Note: the PDK is modified. The flow below ran on IHP SG13G2 with a modified .lib file, in which the cells' delays, pin capacitances and power were randomly rescaled. The results are therefore not those of the original IHP SG13G2. The other PDK files (.lef, .gds, wire RC) are unchanged.

`src/rtl/trap_ctrl_pkg.sv`:
```
// Shared constants and types for the machine-mode trap controller:
// CSR addresses, cause codes, register bit positions and FSM/op encodings.
package trap_ctrl_pkg;

    localparam logic [11:0] CsrMstatus  = 12'h300;
    localparam logic [11:0] CsrMie      = 12'h304;
    localparam logic [11:0] CsrMtvec    = 12'h305;
    localparam logic [11:0] CsrMscratch = 12'h340;
    localparam logic [11:0] CsrMepc     = 12'h341;
    localparam logic [11:0] CsrMcause   = 12'h342;
    localparam logic [11:0] CsrMip      = 12'h344;
    localparam logic [11:0] CsrMhartid  = 12'hF14;

    // Exception cause codes (mcause interrupt bit clear)
    localparam logic [4:0] ExcIllegal    = 5'd2;
    localparam logic [4:0] ExcBreakpoint = 5'd3;
    localparam logic [4:0] ExcEcallM     = 5'd11;

    // Interrupt cause codes, equal to their mie/mip bit positions
    localparam logic [4:0] IrqSoft  = 5'd3;
    localparam logic [4:0] IrqTimer = 5'd7;
    localparam logic [4:0] IrqExt   = 5'd11;

    localparam int unsigned BitMie    = 3;
    localparam int unsigned BitMpie   = 7;
    localparam int unsigned BitMppLo  = 11;
    localparam int unsigned BitMppHi  = 12;
    localparam int unsigned BitIrqSw  = 3;
    localparam int unsigned BitIrqTim = 7;
    localparam int unsigned BitIrqExt = 11;

    // Compact 3-bit interrupt vectors used internally: {ext, timer, sw}
    localparam int unsigned IdxSw  = 0;
    localparam int unsigned IdxTim = 1;
    localparam int unsigned IdxExt = 2;

    typedef enum logic [1:0] {
        CsrNone  = 2'b00,
        CsrWrite = 2'b01,
        CsrSet   = 2'b10,
        CsrClear = 2'b11
    } csr_op_t;

    typedef enum logic [1:0] {
        StIdle = 2'b00,
        StTrap = 2'b01,
        StRet  = 2'b10
    } trap_state_t;

endpackage

```
`src/rtl/trap_irq_sel.sv`:
```
// Fixed-priority interrupt selector: ext > sw > timer, gated by mstatus.MIE.
module trap_irq_sel
    import trap_ctrl_pkg::*;
(
    input  logic       mie_en_i,
    input  logic [2:0] mie_i,
    input  logic [2:0] mip_i,
    output logic       irq_valid_o,
    output logic [4:0] irq_code_o
);

    logic [2:0] active;

    assign active = mie_i & mip_i & {3{mie_en_i}};

    always_comb begin
        irq_valid_o = |active;
        irq_code_o  = '0;
        if (active[IdxExt]) begin
            irq_code_o = IrqExt;
        end else if (active[IdxSw]) begin
            irq_code_o = IrqSoft;
        end else if (active[IdxTim]) begin
            irq_code_o = IrqTimer;
        end
    end

endmodule

```
`src/rtl/trap_ctrl.sv`:
```
// Machine-mode trap controller and CSR file: takes exceptions, mret and interrupts at
// instruction commit and requests PC redirection to mtvec/mepc from the control FSM.
module trap_ctrl
    import trap_ctrl_pkg::*;
#(
    parameter int unsigned     XLEN        = 32,
    parameter logic [XLEN-1:0] MTVEC_RESET = '0,
    parameter logic [XLEN-1:0] HART_ID     = '0
) (
    input  logic            clk,
    input  logic            rst_n,
    input  logic            instr_done,
    input  logic [XLEN-1:0] pc_curr,
    input  logic [XLEN-1:0] pc_next,
    input  logic            exc_ecall,
    input  logic            exc_ebreak,
    input  logic            exc_illegal,
    input  logic            is_mret,
    input  logic            irq_ext,
    input  logic            irq_sw,
    input  logic            irq_timer,
    input  logic            trap_ack,
    input  logic [1:0]      csr_op,
    input  logic [11:0]     csr_addr,
    input  logic [XLEN-1:0] csr_wdata,
    output logic [XLEN-1:0] csr_rdata,
    output logic            trap_pending,
    output logic            trap_finish,
    output logic [XLEN-1:0] mtvec,
    output logic [XLEN-1:0] mepc
);

    trap_state_t     state_q, state_d;
    logic            status_mie_q, status_mie_d;
    logic            status_mpie_q, status_mpie_d;
    logic [2:0]      mie_q, mie_d;
    logic [XLEN-3:0] mtvec_base_q, mtvec_base_d;
    logic [XLEN-3:0] mepc_base_q, mepc_base_d;
    logic [XLEN-1:0] mcause_q, mcause_d;
    logic [XLEN-1:0] mscratch_q, mscratch_d;

    csr_op_t         op;
    logic [2:0]      mip;
    logic [XLEN-1:0] mstatus_rd, mie_rd, mip_rd;
    logic [XLEN-1:0] csr_wval;
    logic            csr_we;
    logic            commit, exc_any, take_exc, take_ret, take_irq;
    logic [4:0]      exc_code;
    logic            irq_valid;
    logic [4:0]      irq_code;
    logic            unused_pc_lsb;

    assign unused_pc_lsb = ^{pc_curr[1:0], pc_next[1:0]};

    assign op  = csr_op_t'(csr_op);
    assign mip = {irq_ext, irq_timer, irq_sw};

    trap_irq_sel u_irq_sel (
        .mie_en_i    (status_mie_q),
        .mie_i       (mie_q),
        .mip_i       (mip),
        .irq_valid_o (irq_valid),
        .irq_code_o  (irq_code)
    );

    // Commit-point event decode; exceptions beat mret, which beats interrupts.
    assign commit   = (state_q == StIdle) && instr_done;
    assign exc_any  = exc_ecall | exc_ebreak | exc_illegal;
    assign take_exc = commit && exc_any;
    assign take_ret = commit && !exc_any && is_mret;
    assign take_irq = commit && !exc_any && !is_mret && irq_valid;

    always_comb begin
        if (exc_ecall) begin
            exc_code = ExcEcallM;
        end else if (exc_ebreak) begin
            exc_code = ExcBreakpoint;
        end else begin
            exc_code = ExcIllegal;
        end
    end

    // CSR read mux, always presenting the pre-update value.
    always_comb begin
        mstatus_rd                    = '0;
        mstatus_rd[BitMppHi:BitMppLo] = 2'b11;
        mstatus_rd[BitMpie]           = status_mpie_q;
        mstatus_rd[BitMie]            = status_mie_q;

        mie_rd            = '0;
        mie_rd[BitIrqExt] = mie_q[IdxExt];
        mie_rd[BitIrqTim] = mie_q[IdxTim];
        mie_rd[BitIrqSw]  = mie_q[IdxSw];

        mip_rd            = '0;
        mip_rd[BitIrqExt] = mip[IdxExt];
        mip_rd[BitIrqTim] = mip[IdxTim];
        mip_rd[BitIrqSw]  = mip[IdxSw];

        case (csr_addr)
            CsrMstatus:  csr_rdata = mstatus_rd;
            CsrMie:      csr_rdata = mie_rd;
            CsrMtvec:    csr_rdata = {mtvec_base_q, 2'b00};
            CsrMscratch: csr_rdata = mscratch_q;
            CsrMepc:     csr_rdata = {mepc_base_q, 2'b00};
            CsrMcause:   csr_rdata = mcause_q;
            CsrMip:      csr_rdata = mip_rd;
            CsrMhartid:  csr_rdata = HART_ID;
            default:     csr_rdata = '0;
        endcase
    end

    always_comb begin
        case (op)
            CsrWrite: csr_wval = csr_wdata;
            CsrSet:   csr_wval = csr_rdata | csr_wdata;
            CsrClear: csr_wval = csr_rdata & ~csr_wdata;
            default:  csr_wval = csr_rdata;
        endcase
    end

    // A trapping instruction must not leave architectural side effects behind.
    assign csr_we = (op != CsrNone) && !take_exc;

    always_comb begin
        status_mie_d  = status_mie_q;
        status_mpie_d = status_mpie_q;
        mie_d         = mie_q;
        mtvec_base_d  = mtvec_base_q;
        mepc_base_d   = mepc_base_q;
        mcause_d      = mcause_q;
        mscratch_d    = mscratch_q;

        if (csr_we) begin
            case (csr_addr)
                CsrMstatus: begin
                    status_mie_d  = csr_wval[BitMie];
                    status_mpie_d = csr_wval[BitMpie];
                end
                CsrMie:      mie_d = {csr_wval[BitIrqExt], csr_wval[BitIrqTim], csr_wval[BitIrqSw]};
                CsrMtvec:    mtvec_base_d = csr_wval[XLEN-1:2];
                CsrMscratch: mscratch_d = csr_wval;
                CsrMepc:     mepc_base_d = csr_wval[XLEN-1:2];
                CsrMcause:   mcause_d = csr_wval;
                default:     ;
            endcase
        end

        // Trap bookkeeping overrides any same-cycle CSR write.
        if (take_exc) begin
            mcause_d    = {{(XLEN-5){1'b0}}, exc_code};
            mepc_base_d = pc_curr[XLEN-1:2];
        end
        if (take_irq) begin
            mcause_d    = {1'b1, {(XLEN-6){1'b0}}, irq_code};
            mepc_base_d = pc_next[XLEN-1:2];
        end
        if (take_exc || take_irq) begin
            status_mpie_d = status_mie_q;
            status_mie_d  = 1'b0;
        end
        if (take_ret) begin
            status_mie_d  = status_mpie_q;
            status_mpie_d = 1'b1;
        end
    end

    always_comb begin
        state_d = state_q;
        unique case (state_q)
            StIdle: begin
                if (take_exc || take_irq) begin
                    state_d = StTrap;
                end else if (take_ret) begin
                    state_d = StRet;
                end
            end
            StTrap, StRet: begin
                if (trap_ack) begin
                    state_d = StIdle;
                end
            end
            default: state_d = StIdle;
        endcase
    end

    always_comb begin
        trap_pending = (state_q == StTrap);
        trap_finish  = (state_q == StRet);
        mtvec        = {mtvec_base_q, 2'b00};
        mepc         = {mepc_base_q, 2'b00};
    end

    always_ff @(posedge clk) begin
        if (!rst_n) begin
            state_q       <= StIdle;
            status_mie_q  <= 1'b0;
            status_mpie_q <= 1'b0;
            mie_q         <= '0;
            mtvec_base_q  <= MTVEC_RESET[XLEN-1:2];
            mepc_base_q   <= '0;
            mcause_q      <= '0;
            mscratch_q    <= '0;
        end else begin
            state_q       <= state_d;
            status_mie_q  <= status_mie_d;
            status_mpie_q <= status_mpie_d;
            mie_q         <= mie_d;
            mtvec_base_q  <= mtvec_base_d;
            mepc_base_q   <= mepc_base_d;
            mcause_q      <= mcause_d;
            mscratch_q    <= mscratch_d;
        end
    end

endmodule

```
`config.mk`:
```
export PLATFORM = ihp-sg13g2
export DESIGN_NAME = trap_ctrl
export DESIGN_NICKNAME = d
export VERILOG_FILES = /design/src/rtl/trap_ctrl_pkg.sv /design/src/rtl/trap_irq_sel.sv /design/src/rtl/trap_ctrl.sv
export SDC_FILE = /design/constraint.sdc
export NUM_CORES = 1
export LEC_CHECK = 0
export BUFFER_PORTS_ARGS = -buffer_cell sg13g2_buf_1
export CELL_PAD_IN_SITES_DETAIL_PLACEMENT = 1
export CELL_PAD_IN_SITES_GLOBAL_PLACEMENT = 1
export CORE_UTILIZATION = 40
export CTS_CLUSTER_DIAMETER = 40
export CTS_CLUSTER_SIZE = 8
export DETAILED_ROUTE_END_ITERATION = 6
export GPL_ROUTABILITY_DRIVEN = 0
export LIB_FILES = /design/modified/sg13g2_stdcell_typ_1p20V_25C.lib
export PLACE_DENSITY_LB_ADDON = 0.1
export SLEW_MARGIN = 20
export SYNTH_ARGS = -nofsm -noshare
export SYNTH_HDL_FRONTEND = slang
export SYNTH_SLANG_ARGS = --single-unit
```
`constraint.sdc`:
```
create_clock -name clk -period 2.3 [get_ports clk]
set_clock_uncertainty 0.05 [all_clocks]
set_input_delay 0.46 -clock clk [delete_from_list [all_inputs] [get_ports clk]]
set_output_delay 0.46 -clock clk [all_outputs]
set_load 0.02 [all_outputs]
```
`ihp-sg13g2_excerpts/config.mk`:
```
# Some lines of ihp-sg13g2/config.mk
# The design's config.mk overrides what is set with ?=.
export DONT_USE_CELLS += \
sg13g2_lgcp_1 \
sg13g2_sighold \
sg13g2_slgcp_1 \
sg13g2_dfrbp_2
export IO_PLACER_V ?= Metal2
export IO_PLACER_H ?= Metal3
export CORE_MARGIN ?= 17.5
export PLACE_DENSITY ?= 0.65
export MIN_ROUTING_LAYER    ?= Metal2
export MAX_ROUTING_LAYER    ?= Metal5
```
`ihp-sg13g2_excerpts/tech.lef`:
```
# Some lines of ihp-sg13g2/lef/sg13g2_tech.lef
LAYER Metal1
  TYPE ROUTING ;
  DIRECTION HORIZONTAL ;
  PITCH 0.42 ;
  WIDTH 0.16 ;
END Metal1
LAYER Metal2
  TYPE ROUTING ;
  DIRECTION VERTICAL ;
  PITCH 0.48 ;
  WIDTH 0.20 ;
END Metal2
LAYER Metal3
  TYPE ROUTING ;
  DIRECTION HORIZONTAL ;
  PITCH 0.42 ;
  WIDTH 0.20 ;
END Metal3
LAYER Metal4
  TYPE ROUTING ;
  DIRECTION VERTICAL ;
  PITCH 0.48 ;
  WIDTH 0.20 ;
END Metal4
LAYER Metal5
  TYPE ROUTING ;
  DIRECTION HORIZONTAL ;
  PITCH 0.42 ;
  WIDTH 0.20 ;
END Metal5
# Some lines of ihp-sg13g2/lef/sg13g2_stdcell.lef
SITE CoreSite
  CLASS CORE ;
  SIZE 0.48 BY 3.78 ;
END CoreSite
```
`ihp-sg13g2_excerpts/setRC.tcl`:
```
# Some lines of ihp-sg13g2/setRC.tcl
# kohm/um and pF/um, for estimates until the routed wires are extracted.
set_layer_rc -layer Metal2 -resistance 2.53519E-03 -capacitance 1.69121E-04
set_layer_rc -layer Metal3 -resistance 1.54329E-03 -capacitance 1.82832E-04
set_layer_rc -layer Metal4 -resistance 6.31424E-04 -capacitance 1.66454E-04
set_layer_rc -layer Metal5 -resistance 6.84051E-04 -capacitance 8.57431E-05
set_wire_rc -signal -resistance 2.07259E-03 -capacitance 1.73072E-04
set_wire_rc -clock -resistance 2.48603E-03 -capacitance 1.44812E-04
```
`ihp-sg13g2_excerpts/modified/cells.lib`:
```
/* Modified .lib (not the original IHP SG13G2 values) */
/* Excerpt of the modified library that the flow read. Cells: for some kinds of gate, the type with
   the most total area after synthesis of run 1. Some cells of the worst setup path after layout of
   run 1 are included. Delay tables are given for some arcs of that path, cut to the rows and
   columns near its slews and loads. Of an arc's conditions, only those that set its delay on the
   path are kept. The other tables are samples, cut to their first index points. Other cells,
   attributes and tables are omitted. */
/* /design/modified/sg13g2_stdcell_typ_1p20V_25C.lib (modified) */
library (sg13g2_stdcell_typ_1p20V_25C) {
  delay_model : table_lookup;
  capacitive_load_unit (1,pf);
  leakage_power_unit : "1pW";
  time_unit : "1ns";
  voltage_unit : "1V";
  input_threshold_pct_fall : 50;
  input_threshold_pct_rise : 50;
  nom_voltage : 1.2;
  output_threshold_pct_fall : 50;
  output_threshold_pct_rise : 50;
  slew_lower_threshold_pct_fall : 20;
  slew_lower_threshold_pct_rise : 20;
  slew_upper_threshold_pct_fall : 80;
  slew_upper_threshold_pct_rise : 80;
  power_lut_template (POWER_7x7ds1) {
    variable_1 : input_transition_time;
    variable_2 : total_output_net_capacitance;
  }
  lu_table_template (TIMING_DELAY_7x7ds1) {
    variable_1 : input_net_transition;
    variable_2 : total_output_net_capacitance;
  }
  power_lut_template (passive_POWER_7x1ds1) {
    variable_1 : input_transition_time;
  }
  cell (sg13g2_a21oi_1) {
    area : 9.072;
    cell_leakage_power : 139.662;
    pin (Y) {
      direction : "output";
      function : "!((A1*A2)+B1)";
      max_capacitance : 0.3;
      internal_power () {
        related_pin : "B1";
        rise_power (POWER_7x7ds1) {
          index_1 ("0.0186, 0.0966, 0.174");
          index_2 ("0.001, 0.0234");
          values ( \
            "0.00165358, 0.00198351", \
            "0.00160976, 0.00180001", \
            "0.00172331, 0.00174356" \
          );
        }
      }
    }
    pin (A1) {
      direction : "input";
      capacitance : 0.00253169;
    }
    pin (A2) {
      direction : "input";
      capacitance : 0.00256157;
    }
    pin (B1) {
      direction : "input";
      capacitance : 0.00241776;
    }
  }
  cell (sg13g2_a221oi_1) {
    area : 14.5152;
    pin (Y) {
      direction : "output";
      function : "!((A1*A2)+(B1*B2)+C1)";
      max_capacitance : 0.3;
      timing () {
        related_pin : "A2";
        timing_sense : negative_unate;
        timing_type : combinational;
        when : "(A1 * !B1 * !B2 * !C1)";
        cell_fall (TIMING_DELAY_7x7ds1) {
          index_1 ("0.0186, 0.0966");
          index_2 ("0.001, 0.0234");
          values ( \
            "0.0596188, 0.16774", \
            "0.0954649, 0.208074" \
          );
        }
      }
    }
    pin (A1) {
      direction : "input";
      capacitance : 0.0024919;
    }
    pin (A2) {
      direction : "input";
      capacitance : 0.00252207;
    }
    pin (B1) {
      direction : "input";
      capacitance : 0.00245661;
    }
    pin (B2) {
      direction : "input";
      capacitance : 0.0025373;
    }
    pin (C1) {
      direction : "input";
      capacitance : 0.00239896;
    }
  }
  cell (sg13g2_and2_1) {
    area : 9.072;
    cell_leakage_power : 184.397;
    pin (X) {
      direction : "output";
      function : "(A*B)";
      max_capacitance : 0.3;
    }
    pin (A) {
      direction : "input";
      capacitance : 0.00185607;
    }
    pin (B) {
      direction : "input";
      capacitance : 0.00185137;
    }
  }
  cell (sg13g2_and2_2) {
    area : 10.8864;
    pin (X) {
      direction : "output";
      function : "(A*B)";
      max_capacitance : 0.6;
      timing () {
        related_pin : "B";
        timing_sense : positive_unate;
        timing_type : combinational;
        cell_rise (TIMING_DELAY_7x7ds1) {
          index_1 ("0.174, 0.3294");
          index_2 ("0.001, 0.0468");
          values ( \
            "0.179314, 0.278882", \
            "0.225217, 0.329363" \
          );
        }
      }
    }
    pin (A) {
      direction : "input";
      capacitance : 0.00185321;
    }
    pin (B) {
      direction : "input";
      capacitance : 0.00186385;
    }
  }
  cell (sg13g2_buf_2) {
    area : 9.072;
    cell_leakage_power : 125.266;
    pin (X) {
      direction : "output";
      function : "A";
      max_capacitance : 0.6;
    }
    pin (A) {
      direction : "input";
      capacitance : 0.00233114;
    }
  }
  cell (sg13g2_buf_8) {
    area : 23.5872;
    pin (X) {
      direction : "output";
      function : "A";
      max_capacitance : 2.4;
      timing () {
        related_pin : "A";
        timing_sense : positive_unate;
        timing_type : combinational;
        cell_rise (TIMING_DELAY_7x7ds1) {
          index_1 ("0.0966, 0.174");
          index_2 ("0.001, 0.1872");
          values ( \
            "0.119908, 0.21465", \
            "0.151393, 0.248648" \
          );
        }
      }
    }
    pin (A) {
      direction : "input";
      capacitance : 0.00762354;
    }
  }
  cell (sg13g2_dfrbpq_1) {
    area : 48.9888;
    cell_leakage_power : 464.57;
    pin (Q) {
      direction : "output";
      function : "IQ";
      max_capacitance : 0.3;
      timing () {
        related_pin : "CLK";
        timing_sense : non_unate;
        timing_type : rising_edge;
        cell_rise (TIMING_DELAY_7x7ds1) {
          index_1 ("0.0186, 0.0966, 0.174");
          index_2 ("0.001, 0.0234, 0.039");
          values ( \
            "0.162564, 0.230418, 0.275467", \
            "0.201638, 0.27009, 0.315259", \
            "0.228334, 0.29666, 0.341818" \
          );
        }
      }
    }
    pin (CLK) {
      direction : "input";
      capacitance : 0.00235423;
      internal_power () {
        rise_power (passive_POWER_7x1ds1) {
          index_1 ("0.0186, 0.0966");
          values ( \
            "0.00839557, 0.00810198" \
          );
        }
      }
    }
    pin (D) {
      direction : "input";
      capacitance : 0.00120668;
    }
    pin (RESET_B) {
      direction : "input";
      capacitance : 0.00432366;
    }
    ff (IQ,IQN) {
      clear : "RESET_B'";
      clocked_on : "CLK";
      next_state : "D";
    }
  }
  cell (sg13g2_inv_1) {
    area : 5.4432;
    cell_leakage_power : 57.9629;
    pin (Y) {
      direction : "output";
      function : "!(A)";
      max_capacitance : 0.3;
      timing () {
        related_pin : "A";
        timing_sense : negative_unate;
        timing_type : combinational;
        cell_rise (TIMING_DELAY_7x7ds1) {
          index_1 ("0.0186, 0.0966, 0.174");
          index_2 ("0.001, 0.0234");
          values ( \
            "0.0289962, 0.119705", \
            "0.0561651, 0.179604", \
            "0.0697376, 0.227052" \
          );
        }
      }
    }
    pin (A) {
      direction : "input";
      capacitance : 0.00283878;
    }
  }
  cell (sg13g2_mux2_1) {
    area : 18.144;
    cell_leakage_power : 253.729;
    pin (X) {
      direction : "output";
      function : "(!S*A0)+(S*A1)";
      max_capacitance : 0.3;
      timing () {
        related_pin : "A0";
        timing_sense : positive_unate;
        timing_type : combinational;
        cell_rise (TIMING_DELAY_7x7ds1) {
          index_1 ("0.0186, 0.0966, 0.174");
          index_2 ("0.001, 0.0234, 0.039");
          values ( \
            "0.0878716, 0.166418, 0.21579", \
            "0.127371, 0.206288, 0.255768", \
            "0.154251, 0.234161, 0.283799" \
          );
        }
      }
    }
    pin (A0) {
      direction : "input";
      capacitance : 0.00269713;
    }
    pin (A1) {
      direction : "input";
      capacitance : 0.00279807;
    }
    pin (S) {
      direction : "input";
      capacitance : 0.0048988;
    }
  }
  cell (sg13g2_nand2b_2) {
    area : 14.5152;
    pin (Y) {
      direction : "output";
      function : "!(!A_N*B)";
      max_capacitance : 0.6;
      timing () {
        related_pin : "A_N";
        timing_sense : positive_unate;
        timing_type : combinational;
        cell_fall (TIMING_DELAY_7x7ds1) {
          index_1 ("0.0186, 0.0966");
          index_2 ("0.001, 0.0468");
          values ( \
            "0.0901086, 0.201409", \
            "0.130954, 0.242495" \
          );
        }
      }
    }
    pin (A_N) {
      direction : "input";
      capacitance : 0.00169375;
    }
    pin (B) {
      direction : "input";
      capacitance : 0.00432406;
    }
  }
  cell (sg13g2_nand3_1) {
    area : 9.072;
    cell_leakage_power : 108.109;
    pin (Y) {
      direction : "output";
      function : "!(A*B*C)";
      max_capacitance : 0.3;
    }
    pin (A) {
      direction : "input";
      capacitance : 0.00221742;
    }
    pin (B) {
      direction : "input";
      capacitance : 0.00231731;
    }
    pin (C) {
      direction : "input";
      capacitance : 0.00229396;
    }
  }
  cell (sg13g2_nor2_1) {
    area : 7.2576;
    cell_leakage_power : 87.8989;
    pin (Y) {
      direction : "output";
      function : "!(A+B)";
      max_capacitance : 0.3;
    }
    pin (A) {
      direction : "input";
      capacitance : 0.00228051;
    }
    pin (B) {
      direction : "input";
      capacitance : 0.00218929;
    }
  }
  cell (sg13g2_nor3_2) {
    area : 16.3296;
    pin (Y) {
      direction : "output";
      function : "!(A+B+C)";
      max_capacitance : 0.6;
      timing () {
        related_pin : "C";
        timing_sense : negative_unate;
        timing_type : combinational;
        cell_rise (TIMING_DELAY_7x7ds1) {
          index_1 ("0.0186, 0.0966, 0.174");
          index_2 ("0.001, 0.0468");
          values ( \
            "0.0518536, 0.283949", \
            "0.0778707, 0.31678", \
            "0.093846, 0.351062" \
          );
        }
      }
    }
    pin (A) {
      direction : "input";
      capacitance : 0.00431977;
    }
    pin (B) {
      direction : "input";
      capacitance : 0.00431385;
    }
    pin (C) {
      direction : "input";
      capacitance : 0.00417889;
    }
  }
  cell (sg13g2_o21ai_1) {
    area : 9.072;
    cell_leakage_power : 165.898;
    pin (Y) {
      direction : "output";
      function : "!((A1+A2)*B1)";
      max_capacitance : 0.3;
      timing () {
        related_pin : "A1";
        timing_sense : negative_unate;
        timing_type : combinational;
        cell_rise (TIMING_DELAY_7x7ds1) {
          index_1 ("0.0186, 0.0966");
          index_2 ("0.001, 0.0234");
          values ( \
            "0.0574837, 0.192319", \
            "0.0819995, 0.220188" \
          );
        }
      }
      internal_power () {
        related_pin : "B1";
        rise_power (POWER_7x7ds1) {
          index_1 ("0.0186, 0.0966");
          index_2 ("0.001, 0.0234");
          values ( \
            "0.00153626, 0.00200214", \
            "0.00139714, 0.00178803" \
          );
        }
      }
    }
    pin (A1) {
      direction : "input";
      capacitance : 0.00300068;
    }
    pin (A2) {
      direction : "input";
      capacitance : 0.00297313;
    }
    pin (B1) {
      direction : "input";
      capacitance : 0.00285657;
    }
  }
  cell (sg13g2_or2_1) {
    area : 9.072;
    cell_leakage_power : 143.619;
    pin (X) {
      direction : "output";
      function : "(A+B)";
      max_capacitance : 0.3;
      timing () {
        related_pin : "A";
        timing_sense : positive_unate;
        timing_type : combinational;
        cell_rise (TIMING_DELAY_7x7ds1) {
          index_1 ("0.0186, 0.0966");
          index_2 ("0.001, 0.0234");
          values ( \
            "0.0552394, 0.119894", \
            "0.0916598, 0.156827" \
          );
        }
      }
    }
    pin (A) {
      direction : "input";
      capacitance : 0.00162938;
    }
    pin (B) {
      direction : "input";
      capacitance : 0.0015161;
    }
  }
  cell (sg13g2_tiehi) {
    area : 7.2576;
    cell_leakage_power : 72.5826;
    pin (L_HI) {
      direction : "output";
      function : "1";
    }
  }
  cell (sg13g2_xnor2_1) {
    area : 14.5152;
    cell_leakage_power : 282.412;
    pin (Y) {
      direction : "output";
      function : "!(A^B)";
      max_capacitance : 0.3;
      timing () {
        related_pin : "A";
        timing_sense : non_unate;
        timing_type : combinational;
        cell_rise (TIMING_DELAY_7x7ds1) {
          index_1 ("0.0186, 0.0966");
          index_2 ("0.001, 0.0234");
          values ( \
            "0.0533082, 0.182687", \
            "0.080299, 0.214211" \
          );
        }
      }
    }
    pin (A) {
      direction : "input";
      capacitance : 0.00421634;
    }
    pin (B) {
      direction : "input";
      capacitance : 0.00381623;
    }
  }
}
```
The following results are with the modified .lib, not the original.
After elaboration in Yosys (flattened, before gate mapping):

Index checks and enable logic that the tools add are counted.
Widths: inputs -> output; s select.

* register bits: 131
* input bits: 121
* output and inout port bits: 98
* logic and storage cells: 87

* reduce and logical (&&, ||, !) cells: 29
* bitwise operators: 8
* equal/unequal tests: 14
* muxes and demuxes: 27

Operators with widths (count)
* $pmux 32 s7: 1
* $mux 32: 4
* $mux 30: 4
* $pmux 32 s3: 1
* $eq 12x10->1 const B: 7
* $and 32x32->32: 1
* $not 32->32: 1
* $or 32x32->32: 1
* $reduce_and 2->1: 8
* $reduce_bool 3->1: 5
* $mux 5: 2
* $mux 1: 9
* $logic_and 1x1->1: 7
* $and 3x3->3: 2
* $eq 2x2->1 const B: 3
* $mux 2: 3
* $reduce_or 3->1: 2
* $eq 2x1->1 const B: 2
* $mux 4: 1
* $pmux 2 s2: 1
* $logic_not 1->1: 3
* $mux 3: 1
* $ne 3x2->1 const B: 1
* $logic_not 2->1: 1
* other kinds (6): 7

Logic depth before layout (Yosys ltp):

Gate-level depths: netlist of run 1.

* depth after elaboration: 9
* depth in mapped cells: 13
* gate-level depth less buffers: 7

Modules after synthesis:

From an unflattened synthesis of run 1, not the netlist that was laid out.

* cells, all modules: 1214
* area total of the unflattened synthesis: 16921.5 µm²

Modules (own cells, without submodules)
* trap_ctrl: area an instance 16832.6 µm², cells each 1204, sequential area each 6417.5 µm², instances 1
* trap_irq_sel: area an instance 88.9 µm², cells each 10, sequential area each 0.0 µm², instances 1

Worst setup path before layout of run 1:

No wires, ideal clock.

* path type: input to output
* from: in csr_addr[10]
* to: out csr_rdata[18]
* setup slack: 0.355 ns
* data arrival time: 1.435 ns
* cell stages on the path: 8
* path buffers: 3
* required time: 1.790 ns
* path through: nand2b_1 -> buf_4 -> or3_1 -> buf_2 -> nor4_1 -> buf_4 -> a221oi_1 -> inv_1

* word-level cells in the longest chain between the ends: 2
* elaborated cells between the ends (all ways): 8
* classes of those cells: eq/ne: 7; mux: 1

RTL lines
* from (decl): RTL line trap_ctrl.sv:24 `input logic [11:0] csr_addr,`
* $eq 12x10->1: RTL line trap_ctrl.sv:100 `case (csr_addr)`
* $pmux 32 s7 *: RTL line trap_ctrl.sv:100
* to (decl): RTL line trap_ctrl.sv:26 `output logic [XLEN-1:0] csr_rdata,`

Every way passes the cells marked *; elsewhere a longest branch is shown, timed or not.

Final worst setup path of run 1:

* from: in csr_addr[11]
* to: out csr_rdata[8]

Same word-level chain as after synthesis.

Use of the excerpt's cells after synthesis of run 1:

Instances and area
* dfrbpq_1: count 131, total area 6417.5 µm²
* o21ai_1: count 148, total area 1342.7 µm²
* a21oi_1: count 138, total area 1251.9 µm²
* nand3_1: count 114, total area 1034.2 µm²
* mux2_1: count 28, total area 508.0 µm²
* buf_2: count 45, total area 408.2 µm²
* xnor2_1: count 23, total area 333.8 µm²
* and2_1: count 32, total area 290.3 µm²
* nor2_1: count 38, total area 275.8 µm²
* a221oi_1: count 18, total area 261.3 µm²
* buf_8: count 10, total area 235.9 µm²
* inv_1: count 20, total area 108.9 µm²
* nor3_2: count 5, total area 81.6 µm²
* or2_1: count 8, total area 72.6 µm²
* tiehi: count 1, total area 7.3 µm²
* other types (22): count 358, total area 3511.2 µm²
* all cells: count 1117, total area 16141.3 µm²

Cell delays on the worst setup path of the routed design of run 1:

With extracted wires. A load is pins plus wire; the timer also models wire resistance, so a delay can differ from the table's value at that load.

* path type: input to output
* input arrival: 0.4600 ns

Arcs
* buf_2: arc A -> X, edge in and out fall -> fall, wire delay to the input 0.0000 ns, input slew 0.0001 ns, load 0.0060 pF, cell delay 0.0757 ns, arrival at the output 0.5358 ns
* nand2b_2: arc A_N -> Y, edge in and out fall -> fall, wire delay to the input 0.0000 ns, input slew 0.0281 ns, load 0.0260 pF, cell delay 0.1555 ns, arrival at the output 0.6913 ns
* buf_8: arc A -> X, edge in and out fall -> fall, wire delay to the input 0.0005 ns, input slew 0.0990 ns, load 0.0202 pF, cell delay 0.1380 ns, arrival at the output 0.8299 ns
* nor3_2: arc C -> Y, edge in and out fall -> rise, wire delay to the input 0.0002 ns, input slew 0.0327 ns, load 0.0239 pF, cell delay 0.1729 ns, arrival at the output 1.0029 ns
* and2_2: arc B -> X, edge in and out rise -> rise, wire delay to the input 0.0002 ns, input slew 0.2007 ns, load 0.0288 pF, cell delay 0.2479 ns, arrival at the output 1.2511 ns
* buf_8: arc A -> X, edge in and out rise -> rise, wire delay to the input 0.0004 ns, input slew 0.0967 ns, load 0.0127 pF, cell delay 0.1258 ns, arrival at the output 1.3773 ns
* a221oi_1: arc A2 -> Y, edge in and out rise -> fall, wire delay to the input 0.0002 ns, input slew 0.0302 ns, load 0.0082 pF, cell delay 0.1001 ns, arrival at the output 1.4776 ns
* inv_1: arc A -> Y, edge in and out fall -> rise, wire delay to the input 0.0001 ns, input slew 0.1079 ns, load 0.0140 pF, cell delay 0.1328 ns, arrival at the output 1.6105 ns
* buf_8: arc A -> X, edge in and out rise -> rise, wire delay to the input 0.0001 ns, input slew 0.1115 ns, load 0.0243 pF, cell delay 0.1378 ns, arrival at the output 1.7484 ns

* data arrival time: 1.7488 ns
* required time: 1.7900 ns
* setup slack: 0.0412 ns

The following results are with the modified .lib, not the original.
==> summary.md, run 1 <==
| Metric | Value |
|---|---|
| Internal cell power | `4590 µW` |
| Ports | `219` |
| Ys flop type | `dfrbpq_1` |
| Setup Viol. Count Final | `0` |
| Crit path from | `csr_addr[11]` |
| Failing checks | `max-fanout violations` |
| FP Rows | `52` |
| Post-synthesis cell type count | `37` |
| HP Start | `pc_curr[27]` |
| Largest net degree at the start of global routing | `17` |
| Well Taps | `0` |
| Worst EP required | `1.79 ns` |
| Drt pass-1 iters | `4` |
| Leading area contributor after synthesis | `dfrbpq_1` |
| Switching power share of the total | `between 20% and 30%` |
| Crit path max-delay family | `buffers and inverters` |
| Peak VDD IR | `0.00703 V` |
| Synth Warn # | `1` |
| Mean post-synth cell area | `14.5 µm²` |
| CP Launch Type | `input pin` |
| Power density over the cells | `around 270 mW/mm²` |
| Initial antenna violation count | `0` |
| Top-area cell type share of the netlist area | `39.8%` |
| Buffers on Ports | `210` |
| Detail-routed via count per cell | `approximately 6.1` |
| Critical path class | `in2out` |
| TritonCTS clock tree | `built` |
| Slew @ Worst Pin | `between 0.5 and 0.6 ns` |
| Synth Register Bits | `~130` |
| Routed WL | `53,900 µm` |
| Die ar. | `0.0556 mm²` |
| Die Width | `236 µm` |
| CTS buffer count | `49` |
| Fmax | `0.443 GHz` |
| H-Tree Depth | `5` |
| Core region area | `0.0393 mm²` |
| Crit. End Element | `output pin` |
| CP arrival | `1.75 ns` |
| Nets | `1,743` |
| Max-fanout violation count | `1` |
| Initial core utilization | `about two fifths` |
| Max cap viols | `0` |
| Crit-path slowest cell | `and2_2` |
| Clk root buf | `buf_8` |
| Worst path bufs/invs | `5` |
| Unrepaired setup endpoints after global routing | `true` |
| Post-DP HPWL | `43,300 µm` |
| Hold-fix buffers, CTS | `0` |
| Total chip power | `around 6000 µW` |
| Leakage | `1.26 µW` |
| Worst R2R Setup Slack | `0.29 ns` |
| Status | `finished, violations left` |
| Initial DRC Count | `roughly 660` |
| Hold WS | `0.140 ns` |
| Chip Height | `236 µm` |
| Crit-path cells | `buf_2 -> nand2b_2 -> buf_8 -> nor3_2 -> and2_2 -> buf_8 -> a221oi_1 -> inv_1 -> buf_8` |
| Synth top area cells | `dfrbpq_1 40%, o21ai_1 8.3%, a21oi_1 7.8%` |
| CTS Sinks | `approximately 130` |
| Diode count | `0` |
| Worst Reg-to-Reg Cells | `9` |
| Slowest stage delay, CP | `0.25 ns` |
| Max FO, Critical Path | `3` |
| Final Hold Viols | `0` |
| Remaining antenna violation count | `0` |
| Max Buffers Root-to-Sink | `3` |
| Final period util | `between 90% and 100%` |
| Slew headroom | `around four fifths` |
| Critical Path Most Common Cell | `buf_8` |
| Area Overhead vs Synth | `32.9%` |
| Min cycle time layout | `between 2 and 2.5 ns` |
| Total track usage | `12.6%` |
| Clock-pin slew on the worst setup and hold paths | `0.03 ns` |
| Syn Std Cell Area | `0.0161 mm²` |
| Post-synthesis cell count | `1,117` |
| Global-route wire length before repair | `78,700 µm` |
| Share of cells above drive strength 1 | `approximately 11%` |
| Type of the worst min-delay path | `in2reg` |
| Clock power frac | `48.8%` |
| Vias | `9,959` |
| Slew Limit Fails | `0` |
| Residual DRC | `0` |
| Grt ovf | `0` |
| Switch Pwr | `roughly 1200 µW` |
| WHS Path Cells | `3` |
| Seq pwr share | `a little over two fifths` |
| Hold Crit Endpoint | `mepc_base_q[25]` |
| Worst-Skew Late Latency | `0.48 ns` |
| Combinational share of power | `9.4%` |
| Reg2reg start | `state_q[1]` |
| Vias in the first global route | `around 10,000` |
| Worst r2r dst | `mtvec_base_q[23]` |
| Setup_tns | `0 ns` |
| WL per Instance | `33.2 µm` |
| Post-synthesis sequential area ratio | `39.8%` |
## power by group through the flow
stage               combinational, µW  clock [µW]  sequential [µW]
CTS                               529        2860             2440
global route                      608        2980             2440
global placement                  512           0             2460
finish                            547        2850             2430
detailed placement                522           0             2460
floorplan                         282           0             2470
## state kept, by name, summed over array words and instances (netlist names)
register / cells
mcause_q: 32
mscratch_q: 32
mepc_base_q: 30
mtvec_base_q: 30
mie_q: 3
state_q: 2
status_mie_q: 1
status_mpie_q: 1
## worst reg2reg max path: cells and delay by family, from the launching register on
family                 cells  stage delay, ns
AO/OA/AOI/OAI              1            0.09
buffers and inverters      3            0.60
flip-flops                 1            0.20
AND/OR/NAND/NOR            5            0.94
## worst max path at each step
stage | to | depth (start not counted)
after CTS | csr_rdata[7] | 10
after global placement | csr_rdata[8] | 7
after global routing | csr_rdata[22] | 9
after floorplan | csr_rdata[18] | 8
after detailed placement | csr_rdata[13] | 11
final | csr_rdata[8] | 9
## kinds of logic after synthesis
family / after synthesis / synth area share [%]
AOI/OAI and AO/OA: 364 / 22.0
xor gates and xnor gates: 27 / 2.43
buffers and inverters: 147 / 8.79
DFF: 131 / 39.8
muxes: 28 / 3.15
other: 2 / 0.0899
and+or+nand+nor: 418 / 23.8
## cell type report
| type | instances | area [µm²] |
|---|---|---|
| flip-flops and latches | 131 | 6420 |
| fillers | 2830 | 17900 |
| multi-input cells | 837 | 8340 |
| tie cells | 135 | 980 |
| inverters | 22 | 132 |
| repair buffers | 446 | 4050 |
| clock buffers | 52 | 1530 |
## routing by layer
metal,routed length (µm),vias to the layer above,track usage (%)
Metal3,23300,301,19.5
Metal4,2110,4,0.407
Metal2,28500,4679,31.8
Metal5,21,-,0
Metal1,-,4975,-
## metrics by stage
stage | util (%) | std cells | setup slack, ns | instance area (µm²)
floorplan | - | 1250 | 0.355 | 17100
global placement | 49.3 | 1552 | -0.0846 | 19400
detailed placement | 49.4 | 1554 | -0.310 | 19400
CTS | 53.6 | 1614 | -0.0192 | 21100
global route | 54.5 | 1623 | -0.0582 | 21400
finish | 54.5 | 1623 | 0.0412 | 21400
## cell usage after synthesis (all sizes together) (9+ instances only)
cell    count
a21o       22
a21oi     138
a221oi     18
a22oi      38
and2       32
buf       125
dfrbpq    131
inv        22
mux2       28
nand2      78
nand2b     53
nand3     114
nand3b     11
nand4      33
nor2       41
nor2b      10
nor3       14
nor4        9
o21ai     148
xnor2      23
## timing repair
item / 4_1_cts / 5_1_grt
pin swaps: 1 / 17
setup buffers: 9 / 10
gates resized for setup: 26 / 50
endpoints found under the setup margin: 20 / 31
endpoints found under the hold margin: 0 / 0
## placed cells by master, fill, tap and decap left out, types with 3 or more instances in the layout
master,count
buf_16,16
nand3_1,114
nand2_1,77
and2_1,30
buf_1,342
and4_1,6
nor3_1,7
a21oi_1,138
inv_2,4
mux2_1,28
nand2b_1,51
or4_1,3
o21ai_1,148
xor2_1,4
nor2_1,37
xnor2_1,23
nor4_1,5
a221oi_1,18
nand3b_1,11
nor4_2,4
or2_1,7
nand4_1,33
tiehi,131
nor2_2,4
tielo,4
a21o_1,22
a22oi_1,38
nor3_2,7
or3_1,4
inv_1,17
buf_8,75
dfrbpq_1,131
nor2b_1,10
buf_2,63
(Power assumes the default switching activity.)
==> run 2, diff against run 1 <==
Settings changed: CTS_BUF_LIST set to sg13g2_buf_8.
The following results are with the modified .lib, not the original.
==> run 2 against run 1 <==
The flow still finishes with violations (max-fanout violations). Count of clock-buffer cells in the layout is 3 lower. First-iteration DRC count down 10%. Via count fell by 0.75%. Total power down 10%. Die area did not move. Non-clock buffer count up 1. Sequential power hardly changed. Combinational power barely moved. Sequential share of layout area is 0.59 points higher. Final cell count is essentially flat. Critical path type unchanged. Highest routed layer is now Metal4.
==> summary.md, run 2 (synthesis results as in run 1) <==
| Metric | Value |
|---|---|
| Slew @ Worst Pin | `0.514 ns (-0.00892 ns)` |
| Initial antenna violation count | `0 (unchanged)` |
| Switching power share of the total | `22.1% (+0.89 points)` |
| Clk root buf | `buf_8` |
| Peak VDD IR | `0.0118 V (+68%)` |
| Ports | `219 (unchanged)` |
| Failing checks | `max-fanout violations` |
| Type of the worst min-delay path | `in2reg` |
| Total track usage | `12.6% (+0.021 points)` |
| Vias | `9,884 (-0.75%)` |
| Initial DRC Count | `596 (-10%)` |
| Switch Pwr | `1160 µW (-6.4%)` |
| Unrepaired setup endpoints after global routing | `true` |
| H-Tree Depth | `5 (unchanged)` |
| Well Taps | `0 (unchanged)` |
| Chip Height | `236 µm (unchanged)` |
| Global-route wire length before repair | `78,800 µm (+0.10%)` |
| Final Util | `53.5% (-1.1 points)` |
| Core region area | `0.0393 mm² (unchanged)` |
| Die Width | `236 µm (unchanged)` |
| Crit. End Element | `output pin` |
| Min cycle time layout | `2.27 ns (+0.0112 ns)` |
| Nets | `1,744 (+0.057%)` |
| Hold WS | `0.214 ns (+0.0738 ns)` |
| Share of cells above drive strength 1 | `10.8% (-0.38 points)` |
| Remaining antenna violation count | `0 (unchanged)` |
| Max cap viols | `0 (unchanged)` |
| Worst-Skew Late Latency | `0.41 ns (-0.07 ns)` |
| CTS Sinks | `131 (unchanged)` |
| Clock-pin slew on the worst setup and hold paths | `0.03 ns (about the same)` |
| Vias in the first global route | `10,200 (+0.64%)` |
| Slew headroom | `79.5% (+0.36 points)` |
| Detail-routed via count per cell | `6.09 (-0.81%)` |
| TritonCTS clock tree | `built` |
| Grt ovf | `0 (unchanged)` |
| CP Launch Type | `input pin` |
| Max Buffers Root-to-Sink | `3 (unchanged)` |
| Metal2 wire length | `28,200 µm (-0.91%)` |
| Max-fanout violation count | `1 (unchanged)` |
| FP Rows | `52 (unchanged)` |
| Metal4 WL | `2100 µm (-0.14%)` |
| WL per Instance | `33.0 µm (-0.63%)` |
| Die ar. | `0.0556 mm² (unchanged)` |
| Total chip power | `5240 µW (-10%)` |
| Area Overhead vs Synth | `30.3%` |
| Seq pwr share | `46.5% (+4.7 points)` |
| Slew Limit Fails | `0 (unchanged)` |
| Routed WL | `53,600 µm (-0.57%)` |
| Setup Viol. Count Final | `0 (unchanged)` |
| Hold-fix buffers, CTS | `0 (unchanged)` |
| Initial core utilization | `41.0% (unchanged)` |
| Metal3 WL post-DR | `23,300 µm (-0.10%)` |
| Regs by FF count | `mcause_q (32), mscratch_q (32)` |
| Internal cell power | `4080 µW (-11%)` |
| Worst EP required | `1.79 ns (about the same)` |
| Clock power frac | `43.1% (-5.7 points)` |
| Power density over the cells | `249 mW/mm² (-8.4%)` |
| Buffers on Ports | `210 (unchanged)` |
| Diode count | `0 (unchanged)` |
| Most common cell after layout, fill and taps aside | `buf_1` |
| Combinational share of power | `10.4% (+1.0 points)` |
| Residual DRC | `0 (unchanged)` |
| Final period util | `98.7% (+0.49 points)` |
| Max FO, Critical Path | `3 (unchanged)` |
| Leakage | `1.28 µW (+1.8%)` |
| Most frequent cells in the layout | `344 x buf_1, 148 x o21ai_1, 138 x a21oi_1, 131 x dfrbpq_1, 131 x tiehi` |
| Layout fillers | `2,872 (+1.5%)` |
| Drt pass-1 iters | `4 (unchanged)` |
| Status | `finished, violations left` |
| CP arrival | `1.76 ns (about the same)` |
| Fmax | `0.441 GHz (-0.50%)` |
| Post-DP HPWL | `43,300 µm (unchanged)` |
| Critical path class | `in2out` |
| Largest net degree at the start of global routing | `17 (unchanged)` |
| Final Hold Viols | `0 (unchanged)` |
| CTS buffer count | `49 (unchanged)` |
## run 2: through the flow
stage          std cells  cell area [µm²]  TNS [ns]  worst slack [ns]
2_1_floorplan       1250            17100         0             0.355
3_3_place_gp        1552            19400    -0.795           -0.0846
3_5_place_dp        1554            19400     -7.90            -0.310
4_1_cts             1615            20800   -0.0290           -0.0190
5_1_grt             1624            21000    -0.202           -0.0508
6_report            1624            21000         0            0.0299
## run 2: worst paths after layout
path | startpoint | endpoint | slack [ns] | depth (start not counted)
min | pc_curr[27] | mepc_base_q[25] | 0.21 | 3
max | csr_addr[11] | csr_rdata[8] | 0.03 | 9
min reg2reg | mscratch_q[12] | mscratch_q[12] | 0.24 | 2
max reg2reg | state_q[1] | mtvec_base_q[23] | 0.28 | 9
## run 2: power groups by stage
stage	clock network, µW	logic [µW]	registers [µW]
final	2260	544	2440
after global routing	2390	606	2440
after CTS	2270	529	2440
after detailed placement	0	522	2460
after global placement	0	512	2460
after floorplan	0	282	2470
## run 2: cell type report
| type | instances | area [µm²] | share of cell area [%] |
|---|---|---|---|
| multi-input cells | 837 | 8330 | 39.6 |
| repair buffers | 447 | 4000 | 19.0 |
| clock buffers | 49 | 1160 | 5.50 |
| tie cells | 135 | 980 | 4.66 |
| inverters | 22 | 132 | 0.630 |
| clock inverters | 3 | 16.3 | 0.0776 |
| flip-flops and latches | 131 | 6420 | 30.5 |
## run 2: critical path, cell delays in order
cell and delay [ns]:
buf_1 0.07, nand2b_2 0.16, buf_2 0.15, nor3_2 0.17
and2_2 0.23, buf_2 0.13, a221oi_1 0.11, inv_1 0.13
buf_8 0.14
## run 2: timing repair
item                                    CTS  global route
pin swaps                                 3            16
gates cloned                              0             0
resized for setup                        27            43
endpoints found under the hold margin     0             0
setup buffers                            10            10
endpoints found under the setup margin   22            31
## run 2: per-layer routing
| layer | share of wire (%) | up-vias | track usage (%) |
|---|---|---|---|
| Metal5 | 0 | - | 0 |
| Metal4 | 3.9 | 0 | 0.493 |
| Metal3 | 43 | 265 | 19.5 |
| Metal2 | 53 | 4644 | 31.7 |
| Metal1 | - | 4975 | - |
==> run 3, diff against run 2 <==
Settings changed: ABC_AREA set to 1, MAX_ROUTING_LAYER set to Metal4.
The following results are with the modified .lib, not the original.
==> run 3 against run 2 <==
The run still ends with max-fanout violations unresolved. Sequential power barely moved. Sequential cell count did not move. Die area fell by 5.1%. Maximum frequency rose by 0.26%. Critical path type unchanged. Critical endpoint is now csr_rdata[30].
==> summary.md, run 3 <==
| Metric | Value |
|---|---|
| Hold WS | `0.250 ns (+0.0360 ns)` |
| Slew headroom | `88.6% (+9.1 points)` |
| Type of the worst min-delay path | `in2reg` |
| Post-synthesis cell type count | `30 (-19%)` |
| Slowest stage delay, CP | `0.22 ns (about the same)` |
| Pre-CTS WS | `-0.361 ns (-0.0509 ns)` |
| Top-area cell type share of the netlist area | `42.3% (+2.5 points)` |
| Critical Path Most Common Cell | `buf_8` |
| Failing checks | `max-fanout violations` |
| CP arrival | `1.75 ns (about the same)` |
| Crit-path cells | `buf_1 -> nand2_2 -> nor2_2 -> nand2_2 -> nor2_2 -> nand3_1 -> buf_8 -> buf_8 -> o21ai_1 -> or2_1 -> buf_8` |
| Regs by FF count | `mcause_q (32), mscratch_q (32)` |
| Syn Std Cell Area | `0.0152 mm² (-6.0%)` |
| Crit path max-delay family | `simple AND/OR/NAND/NOR gates` |
| Setup WS post-layout | `0.0359 ns (+0.00593 ns)` |
| Worst path bufs/invs | `4 (-1)` |
| Post-synth top cells | `285 x o21ai_1, 153 x inv_1, 150 x nor2_1, 131 x dfrbpq_1, 79 x a21oi_1` |
| Most common cell after layout, fill and taps aside | `o21ai_1` |
| HP Start | `pc_next[11]` |
| Footprint of the multi-input gates | `0.00681 mm² (-18%)` |
| Leading area contributor after synthesis | `dfrbpq_1` |
| Vias | `8,902 (-9.9%)` |
| Core region area | `0.0375 mm² (-4.7%)` |
| Final period util | `98.4% (-0.26 points)` |
| H-Tree Depth | `5 (unchanged)` |
| Clock-pin slew on the worst setup and hold paths | `0.03 ns (about the same)` |
| Ports | `219 (unchanged)` |
| Routed WL | `46,400 µm (-13%)` |
| Slew @ Worst Pin | `0.286 ns (-0.228 ns)` |
| Mean post-synth cell area | `13.3 µm² (-8.1%)` |
| Residual DRC | `0 (unchanged)` |
| CTS buffer count | `49 (unchanged)` |
| Min cycle time layout | `2.26 ns (-0.00593 ns)` |
| Clk root buf | `buf_8` |
| Max-fanout violation count | `1 (unchanged)` |
| Final Hold Viols | `0 (unchanged)` |
| Post-route cell area | `0.0200 mm² (-5.1%)` |
| Most frequent cells in the layout | `285 x o21ai_1, 283 x buf_1, 155 x inv_1, 149 x nor2_1` |
| Total track usage | `15.9% (+3.3 points)` |
| Diode count | `0 (unchanged)` |
| Crit. End Element | `output pin` |
| Worst Reg-to-Reg Cells | `15 (+6)` |
| Post-DP HPWL | `37,100 µm (-14%)` |
| Crit path from | `csr_addr[9]` |
| Buffers on Ports | `210 (unchanged)` |
| Critical path class | `in2out` |
| WL per Instance | `28.7 µm (-13%)` |
| Worst EP required | `1.79 ns (about the same)` |
| Largest net degree at the start of global routing | `17 (unchanged)` |
| Status | `finished, violations left` |
| Initial core utilization | `40.5% (-0.52 points)` |
| Hold-fix buffers, CTS | `0 (unchanged)` |
| Synth top area cells | `dfrbpq_1 42%, o21ai_1 17%, nor2_1 7.2%` |
| Non-filler instance count after layout | `1,616 (-0.49%)` |
| Initial antenna violation count | `0 (unchanged)` |
| Share of cells above drive strength 1 | `12.7% (+1.9 points)` |
| Cell with the most instances after synthesis | `o21ai_1` |
| Worst-Skew Late Latency | `0.40 ns (about the same)` |
| Synth Register Bits | `131 (unchanged)` |
| DP Area | `0.0182 mm² (-6.5%)` |
| CP Launch Type | `input pin` |
| Fmax | `0.442 GHz (+0.26%)` |
| Leakage | `1.21 µW (-5.6%)` |
| Vias in the first global route | `9,534 (-7.0%)` |
| Die ar. | `0.0528 mm² (-5.1%)` |
| Post-synthesis sequential area ratio | `42.3% (+2.5 points)` |
| Power density over the cells | `259 mW/mm² (+3.9%)` |
| Drt pass-1 iters | `5 (+1)` |
| FP Rows | `51 (-1.9%)` |
| Post-Place Cells | `1,545 (-0.58%)` |
| Ys flop type | `dfrbpq_1` |
| Crit-path slowest cell | `nand3_1` |
| TritonCTS clock tree | `built` |
| Setup Viol. Count Final | `0 (unchanged)` |
| Die Width | `230 µm (-2.6%)` |
| Grt ovf | `0 (unchanged)` |
| Crit path depth | `11 (+2)` |
| Global-route wire length before repair | `69,200 µm (-12%)` |
| Nets | `1,736 (-0.46%)` |
| Layout fillers | `2,781 (-3.2%)` |
| Synth Warn # | `1 (unchanged)` |
| Slew Limit Fails | `0 (unchanged)` |
| Seq. cell area | `0.00642 mm² (unchanged)` |
| CTS Sinks | `131 (unchanged)` |
| Max FO, Critical Path | `6 (+3)` |
| Detail-routed via count per cell | `5.51 (-9.5%)` |
| Area Overhead vs Synth | `31.4%` |
| Unrepaired setup endpoints after global routing | `true` |
| Well Taps | `0 (unchanged)` |
| Peak VDD IR | `0.00425 V (-64%)` |
| Chip Height | `230 µm (-2.6%)` |
| Max cap viols | `0 (unchanged)` |
| Reg2reg start | `state_q[0]` |
| Post-synthesis cell count | `1,143 (+2.3%)` |
| Max Buffers Root-to-Sink | `3 (unchanged)` |
| Remaining antenna violation count | `0 (unchanged)` |
| WHS Path Cells | `3 (unchanged)` |
| Initial DRC Count | `478 (-20%)` |
==> run 3: final cells by class <==
class,count,area share [%]
Clock buffer,49,5.79
Clock inverter,3,0.0818
Inverter,161,4.58
Multi-Input combinational cell,763,34.1
Sequential cell,131,32.2
Tie cell,135,4.91
Timing Repair Buffer,374,18.3
==> run 3: repair_timing <==
action | 4_1_cts | 5_1_grt
setup buffers | 3 | 19
pin swaps | 0 | 31
endpoints found under the setup margin | 22 | 31
gates resized for setup | 18 | 60
==> run 3: worst paths after layout <==
kind,endpoint,slack [ns]
setup reg to reg,mtvec_base_q[19],0.27
hold / removal,mepc_base_q[9],0.25
setup / recovery,csr_rdata[30],0.04
hold reg to reg,mcause_q[0],0.27
==> run 3: where the power goes <==
part	internal [µW]	switching (µW)
Combinational	160	339
Clock	1490	737
Sequential	2400	31.1
==> run 3: stage by stage <==
stage | setup TNS [ns] | total power, µW | util, %
2_1_floorplan | 0 | 2720 | -
3_3_place_gp | -0.159 | 2930 | 48.4
3_5_place_dp | -2.87 | 2940 | 48.5
4_1_cts | 0 | 5170 | 51.8
5_1_grt | -1.13 | 5360 | 53.2
6_report | 0 | 5160 | 53.2
==> run 3: layer usage <==
layer   vias to the layer above  wire (µm)  track usage [%]
Metal5                        -          0                -
Metal4                        0        721                0
Metal3                      115      21100             19.0
Metal2                     4109      24700             27.8
Metal1                     4678          -                -
==> run 3: logic make-up (layout without fill, tap and decap cells) <==
group	after synthesis	in the layout	share of synthesized area, %
compound gates	400	400	24.6
xor+xnor	1	1	0.0956
buf+inv	247	587	12.9
flops	131	131	42.3
other cells	2	135	0.0956
simple gates	362	362	20.0
==> run 3: worst reg2reg max path: stages, from the launching register on <==
cell and delay [ns]:
dfrbpq_1 0.21, nor2_2 0.06, nand2_2 0.05, inv_1 0.09, nand2_2 0.10, inv_4 0.07
nor2_2 0.06, inv_2 0.08, nor2_1 0.11, buf_8 0.16, buf_8 0.11, buf_1 0.25
buf_2 0.27, buf_1 0.13, o21ai_1 0.05, nor2_1 0.07
